===== config.mk =====
export PLATFORM = asap7
export DESIGN_NAME = alu_result_stage
export DESIGN_NICKNAME = d
export VERILOG_FILES = /design/src/rtl/alu_pkg.sv /design/src/rtl/alu_flag_gen.sv /design/src/rtl/alu_result_stage.sv
export SDC_FILE = /design/constraint.sdc
export NUM_CORES = 1
export LEC_CHECK = 0
export BUFFER_PORTS_ARGS = -buffer_cell BUFx4_ASAP7_75t_R
export CAP_MARGIN = 20
export CORE_UTILIZATION = 56
export CORNER = WC
export DETAILED_ROUTE_END_ITERATION = 16
export PLACE_DENSITY = 0.8
export RECOVER_POWER = 50
export SLEW_MARGIN = 20
export SYNTH_ARGS = -nofsm -noshare
export SYNTH_HDL_FRONTEND = slang
export SYNTH_SLANG_ARGS = --single-unit

===== constraint.sdc =====
# times in ps, capacitances in fF
create_clock -name clk -period 525 [get_ports clk]
set_input_delay 105 -clock clk [delete_from_list [all_inputs] [get_ports clk]]
set_output_delay 105 -clock clk [all_outputs]
set_load 1 [all_outputs]

===== src/rtl/alu_pkg.sv =====
// Shared opcode, flag and buffer-entry definitions for the ALU result path.
package alu_pkg;

  localparam int unsigned OP_W   = 4;
  localparam int unsigned FLAG_W = 4;

  localparam int unsigned FLAG_N = 3;
  localparam int unsigned FLAG_Z = 2;
  localparam int unsigned FLAG_C = 1;
  localparam int unsigned FLAG_V = 0;

  typedef enum logic [OP_W-1:0] {
    OP_ADD = 4'b0000,
    OP_SUB = 4'b0001,
    OP_AND = 4'b0010,
    OP_OR  = 4'b0011,
    OP_NOT = 4'b0100,
    OP_XOR = 4'b0101,
    OP_SRL = 4'b0110,
    OP_SLL = 4'b0111,
    OP_SRA = 4'b1000,
    OP_SLA = 4'b1001
  } alu_op_e;

  localparam logic [OP_W-1:0] OP_LAST = 4'b1001;

  // Side-band part of a buffer entry; the result word sits beside it because
  // its width is a per-instance parameter.
  typedef struct packed {
    logic [OP_W-1:0]   op;
    logic [FLAG_W-1:0] flags;
    logic              illegal;
  } entry_t;

endpackage


===== src/rtl/alu_flag_gen.sv =====
// Combinational N/Z/C/V and illegal-opcode decode for one ALU result.
module alu_flag_gen
  import alu_pkg::*;
#(
  parameter int unsigned Nbits = 5
) (
  input  logic [Nbits-1:0]  alu_out,
  input  logic [OP_W-1:0]   alu_op,
  input  logic              alu_carry,
  input  logic              alu_ovf,
  output logic [FLAG_W-1:0] flags,
  output logic              op_illegal
);

  logic is_arith;

  // Carry and overflow only mean something on the adder path.
  always_comb begin
    is_arith   = (alu_op == OP_W'(OP_ADD)) || (alu_op == OP_W'(OP_SUB));
    op_illegal = (alu_op > OP_LAST);
    flags      = {alu_out[Nbits-1],
                  (alu_out == '0),
                  is_arith & alu_carry,
                  is_arith & alu_ovf};
  end

endmodule


===== src/rtl/alu_result_stage.sv =====
// Registered ALU output stage: flag capture plus a 2-entry skid buffer toward
// the writeback/flag consumer, with a sticky overflow bit on popped results.
module alu_result_stage
  import alu_pkg::*;
#(
  parameter int unsigned Nbits = 5,
  parameter int unsigned OPW   = 4
) (
  input  logic             clk,
  input  logic             rst,
  input  logic             in_valid,
  output logic             in_ready,
  input  logic [Nbits-1:0] alu_out,
  input  logic [OPW-1:0]   alu_op,
  input  logic             alu_carry,
  input  logic             alu_ovf,
  output logic             out_valid,
  input  logic             out_ready,
  output logic [Nbits-1:0] result,
  output logic [OPW-1:0]   op,
  output logic [3:0]       flags,
  output logic             op_illegal,
  output logic             ovf_sticky,
  input  logic             clr_sticky
);

  localparam int unsigned CNT_W = 2;

  logic [CNT_W-1:0]  count_q, count_d;
  logic [Nbits-1:0]  head_res_q, head_res_d;
  logic [Nbits-1:0]  tail_res_q, tail_res_d;
  entry_t            head_q, head_d;
  entry_t            tail_q, tail_d;
  entry_t            new_entry;
  logic              valid_q, valid_d;
  logic              sticky_q, sticky_d;
  logic [FLAG_W-1:0] new_flags;
  logic              new_illegal;
  logic              push, pop;

  alu_flag_gen #(.Nbits(Nbits)) u_flag_gen (
    .alu_out    (alu_out),
    .alu_op     (alu_op),
    .alu_carry  (alu_carry),
    .alu_ovf    (alu_ovf),
    .flags      (new_flags),
    .op_illegal (new_illegal)
  );

  assign new_entry = '{op: alu_op, flags: new_flags, illegal: new_illegal};

  // Ready depends only on registered occupancy, never on out_ready.
  assign in_ready = !rst && (count_q != CNT_W'(2));
  assign push     = in_valid && in_ready;
  assign pop      = valid_q && out_ready;

  always_comb begin
    count_d    = count_q;
    head_d     = head_q;
    head_res_d = head_res_q;
    tail_d     = tail_q;
    tail_res_d = tail_res_q;
    sticky_d   = sticky_q;

    case (count_q)
      CNT_W'(0): begin
        if (push) begin
          head_d     = new_entry;
          head_res_d = alu_out;
          count_d    = CNT_W'(1);
        end
      end
      CNT_W'(1): begin
        if (push && pop) begin
          head_d     = new_entry;
          head_res_d = alu_out;
        end else if (push) begin
          tail_d     = new_entry;
          tail_res_d = alu_out;
          count_d    = CNT_W'(2);
        end else if (pop) begin
          // Head keeps the popped values; they are don't-care while empty.
          count_d = CNT_W'(0);
        end
      end
      CNT_W'(2): begin
        if (pop) begin
          head_d     = tail_q;
          head_res_d = tail_res_q;
          count_d    = CNT_W'(1);
        end
      end
      default: count_d = CNT_W'(0);
    endcase

    valid_d = (count_d != CNT_W'(0));

    // A V=1 pop beats a concurrent clear.
    if (pop && head_q.flags[FLAG_V]) begin
      sticky_d = 1'b1;
    end else if (clr_sticky) begin
      sticky_d = 1'b0;
    end
  end

  always_ff @(posedge clk) begin
    if (rst) begin
      count_q    <= '0;
      valid_q    <= 1'b0;
      head_q     <= '0;
      head_res_q <= '0;
      tail_q     <= '0;
      tail_res_q <= '0;
      sticky_q   <= 1'b0;
    end else begin
      count_q    <= count_d;
      valid_q    <= valid_d;
      head_q     <= head_d;
      head_res_q <= head_res_d;
      tail_q     <= tail_d;
      tail_res_q <= tail_res_d;
      sticky_q   <= sticky_d;
    end
  end

  assign out_valid  = valid_q;
  assign result     = head_res_q;
  assign op         = head_q.op;
  assign flags      = head_q.flags;
  assign op_illegal = head_q.illegal;
  assign ovf_sticky = sticky_q;

endmodule


==> results.cfg, run 1 <==
[finish]
diodes = 0
layout-drive-gt1-share = 0.487
fillers = 232
multi_input_area_sq_um = 10.3
layoutNonFillerInstCount = 241
syn2layout_area_growth_pct = 7.79
final-seq-area_sq_um = 8.75
nNetsFinal = 211

[synth]
synthArstFlopShare = 0
synth-main-ff-cell = DFFHQNx1
yosys-top-cells-count = 30 x DFFHQNx1, 27 x NAND2x1, 26 x OA211x2, 22 x INVx1, 16 x BUFx6f
ys_top_cells_by_area = DFFHQNx1 37%, OA211x2 13%, NAND2x1 10%
yosysMostFrequentCell = DFFHQNx1
mappedNetlistArea_sq_um = 23.6
synth_top_area_share = 0.371
avgSynthCellArea_sq_um = 0.132
yosysSeqAreaShare = 0.371
ys_ff_latch = 30
synth_warnings = 1
synth_fp_nets = 195
synth_area_leader_cell = DFFHQNx1
yosysUniqueCellTypes = 25
syn-instance-count = 179

[cts]
cts_sinks = 30
cts-buffers-inserted = 5
cts_tree = built
clockBufferDepth = 2
hold_buffers = 0
cts_setup_buffers = 0
path_clk_slew_ps = 40
cts_root_buffer = BUFx2
cts_resized = 0
insertion_delay_ps = 73
cts.htree.levels = 2

[drt]
drt-pass1-iter-count = 2
viasPerCell = 6.29
wl_m2_um = 153
wl_um = 379
postRouteAntennaNets = 0
wl_per_cell_um = 1.57
drtIter0Drc = 40
vias = 1516
drcViolationCount = 0
wl_m3_um = 166
wl_m4_um = 38

[timing]
fmax_ghz = 2.04
timing.final.crit_share = 0.936
worst_pin_slew_ps = 172
final.setup_skew_ps = 6.08
slew_violations = 0
relSlewSlack = 0.461
setup_violations = 0
tns_ps = 0
holdWs_ps = 65.5
hold_viol = 0
rsz0062_at_grt = no
fin_crit_ps = 491

[floorplanning]
design.die.area_sq_um = 72.0
die_h_um = 8.49
ios = 33
initial_core_util = 0.591
rows = 23
fp.dieW_um = 8.49
core-area_sq_um = 39.9

[power_and_ir_drop]
p_total_mw = 0.108
p_leak_nw = 345
powerDensity_nw_per_um2 = 4260
ir_drop_uv = 1430

[flow_run]
maxCapViolations = 0

[global_route]
grtUsageTotal = 0.0690
grt_start_max_net_pins = 28
gr-total-overflow = 0
grt_pass1_vias = 1372
grt_pass1_wl_um = 611

[worst_setup_path]
start_kind = flip-flop
cp_cell_sequence = INVx1, NAND2x1, AND2x2, BUFx4
r2r_cells = 5
cp.required_ps = 420
critPathBufInv = 2
crit_type = reg2out
critPathMaxFanout = 9
slowest_delay_ps = 112
cp_slowest_cell = DFFHQNx1
crit_cells = 4
crit_arrival_ps = 386
cp-end-kind = output pin
cp_top_family = simple AND/OR/NAND/NOR gates

[placement]
portBuffers = 32
dp_hpwl_um = 285
gp_congestion = 0.473
placed_cells = 234

[run_status]
status = finished clean

[hold_path]
worstHoldPathType = in2reg
whs_path_depth = 2
[flip-flops by register name (all words and copies together) (netlist names)]
register and cells:
out_valid 1, flags 3, op 4, count_q 2, ovf_sticky 1, op_illegal 1, tail_q 8, result 5
tail_res_q 5
[cell type report]
| cell class | instances | area share |
|---|---|---|
| flip-flops and latches | 30 | 0.344 |
| repair buffers | 33 | 0.131 |
| multi-input cells | 100 | 0.405 |
| clock buffers | 7 | 0.0201 |
| well taps | 46 | 0.0528 |
| inverters | 25 | 0.0465 |
[path summary, 6_finish.rpt]
check / from / to / slack (ps)
hold / removal: rst / out_valid$_SDFF_PP0_ / 65
hold reg to reg: op_illegal$_SDFFE_PP0P_ / op_illegal$_SDFFE_PP0P_ / 84
setup / recovery: count_q[1]$_SDFF_PP0_ / in_ready / 34
setup reg to reg: count_q[0]$_SDFF_PP0_ / tail_q[5]$_SDFFE_PP0P_ / 114
[through the flow]
| stage | setup slack [ps] | utilization | cell area, sq um |
|---|---|---|---|
| CTS | 49.4 | 0.638 | 25.5 |
| finish | 33.8 | 0.637 | 25.4 |
| global route | 18.9 | 0.637 | 25.4 |
| floorplan | 148 | - | 23.6 |
| detailed placement | 98.3 | 0.625 | 24.9 |
| global placement | 102 | 0.625 | 24.9 |
[layout by cell type (no fill, tap or decap), types with 2 or more instances in the layout]
master     n
AOI211x1   4
OR4x1      2
AO32x1     2
DFFHQNx1  30
BUFx2      8
OA21x2    11
INVx4      2
AND2x2    14
AOI21x1    2
OA211x2   26
BUFx4     32
AO21x1     4
NAND2x1   27
INVx1     23
OR2x2      2
[cells by family after synthesis]
kind of cell | share of synthesized area
compound gates | 0.252
buf+inv | 0.192
flops | 0.371
simple gates | 0.185
[metal layers]
layer / vias up / track usage / share of wire
M6: 0 / 0 / 0
M7: - / 0 / 0
M4: 20 / 0.0339 / 0.10
M2: 790 / 0.161 / 0.40
M1: 614 / - / -
M3: 92 / 0.119 / 0.44
M5: 0 / 0.0275 / 0.053
[where the power goes]
| group | total, mW | leakage (nW) | internal (mW) | switching (mW) |
|---|---|---|---|---|
| Sequential | 0.0596 | 78.9 | 0.0575 | 0.00199 |
| Combinational | 0.0220 | 260 | 0.0123 | 0.00943 |
| Clock | 0.0266 | 6.60 | 0.0105 | 0.0162 |
| Total | 0.108 | 345 | 0.0802 | 0.0276 |
Note: power is estimated with default switching activity, not from simulation.
==> run 2: changes to the inputs <==
==> constraint.sdc (replaced) <==
# times in ps, capacitances in fF
create_clock -name clk -period 525 [get_ports clk]
set_input_delay 52.5 -clock clk [delete_from_list [all_inputs] [get_ports clk]]
set_output_delay 52.5 -clock clk [all_outputs]
set_load 1 [all_outputs]
==> results.cfg, run 2 (synthesized netlist as in run 1, its figures left out) <==
[run_status]
status = finished clean

[floorplanning]
rows = 23
design.die.area_sq_um = 72.0
fp.dieW_um = 8.49
core-area_sq_um = 39.9
die_h_um = 8.49
initial_core_util = 0.591
ios = 33

[drt]
postRouteAntennaNets = 0
drcViolationCount = 0
wl_um = 381
wl_per_cell_um = 1.57
drtIter0Drc = 56
vias = 1496
drt-pass1-iter-count = 2
viasPerCell = 6.18

[finish]
layout-drive-gt1-share = 0.490
diodes = 0
largest_register_ffs = 8
final-seq-area_sq_um = 8.75
syn2layout_area_growth_pct = 8.84
fillers = 221
layout_commonest_cell = BUFx4
final_cell_area_sq_um = 25.7
multi_input_area_sq_um = 10.3
nNetsFinal = 211
layout_common_cells = 32 x BUFx4, 30 x DFFHQNx1, 27 x NAND2x1, 26 x OA211x2, 23 x INVx1
top_register = tail_q

[power_and_ir_drop]
powerDensity_nw_per_um2 = 4550
ir_drop_uv = 1690
p_total_mw = 0.117
p_leak_nw = 351

[timing]
holdWs_ps = 12.7
tns_ps = 0
fin_ws_ps = 90.2
final.setup_skew_ps = 6.35
timing.final.crit_share = 0.828
setup_violations = 0
worst_pin_slew_ps = 167
fmax_ghz = 2.30
rsz0062_at_grt = no
slew_violations = 0
relSlewSlack = 0.479
hold_viol = 0
fin_crit_ps = 435

[placement]
post-place-ws_ps = 127
gp_congestion = 0.471
portBuffers = 32
dp_hpwl_um = 291
dpl_cell_area_sq_um = 24.9

[cts]
cts_resized = 0
cts-buffers-inserted = 5
cts_root_buffer = BUFx2
cts.htree.levels = 2
cts_sinks = 30
hold_buffers = 0
cts_tree = built
insertion_delay_ps = 73
cts_setup_buffers = 0
clockBufferDepth = 2
path_clk_slew_ps = 44

[flow_run]
maxCapViolations = 0

[global_route]
gr-total-overflow = 0
grt_pass1_vias = 1399
grtUsageTotal = 0.0701
grt_pass1_wl_um = 611
grt_start_max_net_pins = 28

[hold_path]
worstHoldPathType = in2reg
whs_path_depth = 2

[worst_setup_path]
start_kind = flip-flop
r2r_cells = 5
cp.required_ps = 473
cp-end-kind = output pin
crit_type = reg2out
crit_arrival_ps = 382
critPathMaxFanout = 9
## run 2: changes by cell type in the layout (fill, tap and decap cells not counted), sizes merged
cell  before  now
BUF       40   41
## run 2: path summary, 6_finish.rpt
path                         start                      end  slack, ps
max          count_q[1]$_SDFF_PP0_                 in_ready         90
max reg2reg  count_q[0]$_SDFF_PP0_   tail_q[6]$_SDFFE_PP0P_        119
min reg2reg  flags[1]$_SDFFE_PP0P_    flags[1]$_SDFFE_PP0P_         85
min                            rst  op_illegal$_SDFFE_PP0P_         13
## run 2: report_power, final
part	switching, mW	internal (mW)
Clock	0.0174	0.0179
Combinational	0.00941	0.0123
Sequential	0.00195	0.0574
Total	0.0288	0.0876
## run 2: area by class of cell
| cell class | count | share of cell area |
|---|---|---|
| inverter | 25 | 0.0460 |
| clock buffer | 8 | 0.0295 |
| timing repair buffer | 33 | 0.130 |
| tap | 46 | 0.0523 |
| sequential | 30 | 0.341 |
| multi-input combinational | 100 | 0.401 |
## run 2: critical path, stage by stage, from the launching register on
cell      delay (ps)
DFFHQNx1         111
INVx1             43
NAND2x1           68
AND2x2            51
BUFx4             34
## run 2: per-stage QoR
stage / utilization / cells
4_1_cts: 0.644 / 242
2_1_floorplan: - / 179
6_report: 0.643 / 242
3_3_place_gp: 0.625 / 234
5_1_grt: 0.643 / 242
3_5_place_dp: 0.625 / 234
## run 2: routing by layer
metal / routed length (um) / vias to the layer above / global-route usage / part of all wire
M1: - / 615 / - / -
M2: 139 / 769 / 0.150 / 0.36
M3: 181 / 91 / 0.132 / 0.48
M4: 41 / 21 / 0.0334 / 0.11
M5: 18 / 0 / 0.0294 / 0.047
M6: 0 / 0 / 0 / 0
M7: 0 / - / 0 / 0
==> run 3: changes to the inputs <==
--- a/config.mk
+++ b/config.mk
@@ -7,10 +7,10 @@
 export LEC_CHECK = 0
 export BUFFER_PORTS_ARGS = -buffer_cell BUFx4_ASAP7_75t_R
 export CAP_MARGIN = 20
-export CORE_UTILIZATION = 56
+export CORE_UTILIZATION = 50
 export CORNER = WC
 export DETAILED_ROUTE_END_ITERATION = 16
-export PLACE_DENSITY = 0.8
+export PLACE_DENSITY = 0.76
 export RECOVER_POWER = 50
 export SLEW_MARGIN = 20
 export SYNTH_ARGS = -nofsm -noshare
==> constraint.sdc (replaced) <==
# times in ps, capacitances in fF
create_clock -name clk -period 350 [get_ports clk]
set_input_delay 35 -clock clk [delete_from_list [all_inputs] [get_ports clk]]
set_output_delay 35 -clock clk [all_outputs]
set_load 1 [all_outputs]
==> results.cfg, run 3 (synthesized netlist as in run 1, its figures left out) <==
[power_and_ir_drop]
p_leak_nw = 400
powerDensity_nw_per_um2 = 6460
ir_drop_uv = 1420

[drt]
viasPerCell = 6.06
wl_m2_um = 170
postRouteAntennaNets = 0
wl_m4_um = 32
drtIter0Drc = 21
wl_m3_um = 208
drcViolationCount = 0
wl_um = 431
vias = 1618
wl_per_cell_um = 1.61
drt-pass1-iter-count = 2

[global_route]
gr-total-overflow = 0
busiest_layer = M2
grtUsagem4 = 0.0275
grt_start_max_net_pins = 28
grtUsageTotal = 0.0649
grt_pass1_wl_um = 656
grt_pass1_vias = 1498
grt_util_m2 = 0.142
gr-usage-m3 = 0.121

[floorplanning]
core-area_sq_um = 45.9
rows = 25
fp.dieW_um = 8.87
design.die.area_sq_um = 78.6
die_h_um = 8.87
ios = 33
initial_core_util = 0.513

[flow_run]
maxCapViolations = 0

[timing]
rsz0062_at_grt = yes
slew_violations = 0
tns_ps = -112
setup_violations = 16
relSlewSlack = 0.618
fin_crit_ps = 361
hold_viol = 0
fmax_ghz = 2.77
worst_pin_slew_ps = 122
final.setup_skew_ps = 7.03
timing.final.crit_share = 1.03
fin_ws_ps = -10.7

[worst_setup_path]
cp_slowest_cell = DFFHQNx1
cp.required_ps = 401
slowest_delay_ps = 90
crit_arrival_ps = 412
crit_type = reg2reg
cp_cell_sequence = BUFx3, AO21x1, OR3x1, BUFx10, NAND2x1, OA211x2
r2r_cells = 6
critPathMaxFanout = 7
start_kind = flip-flop
cp-end-kind = flip-flop

[cts]
cts_tree = built
cts_sinks = 30
cts_root_buffer = BUFx2
path_clk_slew_ps = 45
cts-buffers-inserted = 5
clockBufferDepth = 2
insertion_delay_ps = 73
cts.htree.levels = 2

[hold_path]
worstHoldPathType = in2reg
whs_path_depth = 2

[finish]
fillers = 230
layout_commonest_cell = BUFx4
largest_register_ffs = 8
diodes = 0
layout_common_cells = 32 x BUFx4, 30 x DFFHQNx1, 26 x NAND2x1, 26 x OA211x2, 22 x INVx1
top_register = tail_q
layout-drive-gt1-share = 0.553
syn2layout_area_growth_pct = 18.6
final_core_util = 0.609
nNetsFinal = 232

[placement]
gp_congestion = 0.485
portBuffers = 32
dp_hpwl_um = 279

[run_status]
status = finished, violations left
violations = setup timing
run 3: cell count changes in the layout (fill, tap and decap cells not counted), moves of 2 or more:
cell,change
AO21x2,+2
BUFx3,+4
BUFx2,+11
BUFx4f,+2
run 3: path summary, 6_finish.rpt:
check                         from                    endpoint  slack (ps)
min                     alu_out[3]  tail_res_q[3]$_SDFFE_PP0P_          18
max reg2reg  count_q[0]$_SDFF_PP0_      tail_q[7]$_SDFFE_PP0P_         -11
max          count_q[0]$_SDFF_PP0_      tail_q[7]$_SDFFE_PP0P_         -11
min reg2reg  flags[2]$_SDFFE_PP0P_       flags[2]$_SDFFE_PP0P_          86
run 3: report_power, final:
| part | switching [mW] | internal, mW |
|---|---|---|
| clock | 0.0263 | 0.0269 |
| sequential | 0.00256 | 0.0862 |
| combinational | 0.0163 | 0.0221 |
| total | 0.0451 | 0.135 |
run 3: worst max-delay path, delay by kind of cell, from the launching register on:
kind | cells | cell delay [ps]
flip-flops | 1 | 90
buffers and inverters | 2 | 88
AO/OA/AOI/OAI | 2 | 78
AND/OR/NAND/NOR | 2 | 80
run 3: timing repair:
item / 4_1_cts / 5_1_grt
hold endpoints to repair: 6 / 0
hold buffers: 1 / 0
setup endpoints to repair: 9 / 28
gates resized for setup: 2 / 8
pin swaps: 4 / 3
setup buffers: 3 / 8
cloned: 0 / 4
run 3: per-layer routing:
metal,vias to the layer above,part of all wire
M1,661,-
M2,858,0.39
M3,76,0.48
M4,23,0.074
M7,-,0
M5,0,0.044
M6,0,0
run 3: metrics by stage:
| stage | hold slack, ps | instances | total power, mW | setup WS (ps) | instance area [sq um] |
|---|---|---|---|---|---|
| 6_report | 18.2 | 267 | 0.181 | -10.7 | 27.9 |
| 2_1_floorplan | 57.2 | 179 | 0.120 | -24.9 | 23.6 |
| 5_1_grt | 11.9 | 267 | 0.186 | -19.6 | 27.9 |
| 4_1_cts | 16.3 | 256 | 0.178 | -6.66 | 26.8 |
| 3_3_place_gp | 79.8 | 244 | 0.126 | 8.06 | 25.6 |
| 3_5_place_dp | 79.7 | 244 | 0.126 | 2.46 | 25.6 |
run 3: cell type report:
class / count / area (sq um) / area share
sequential: 30 / 8.75 / 0.313
multi-input combinational: 102 / 10.6 / 0.379
tap: 50 / 1.46 / 0.0522
inverter: 25 / 1.20 / 0.0428
clock buffer: 8 / 0.758 / 0.0271
timing repair buffer: 52 / 5.19 / 0.186
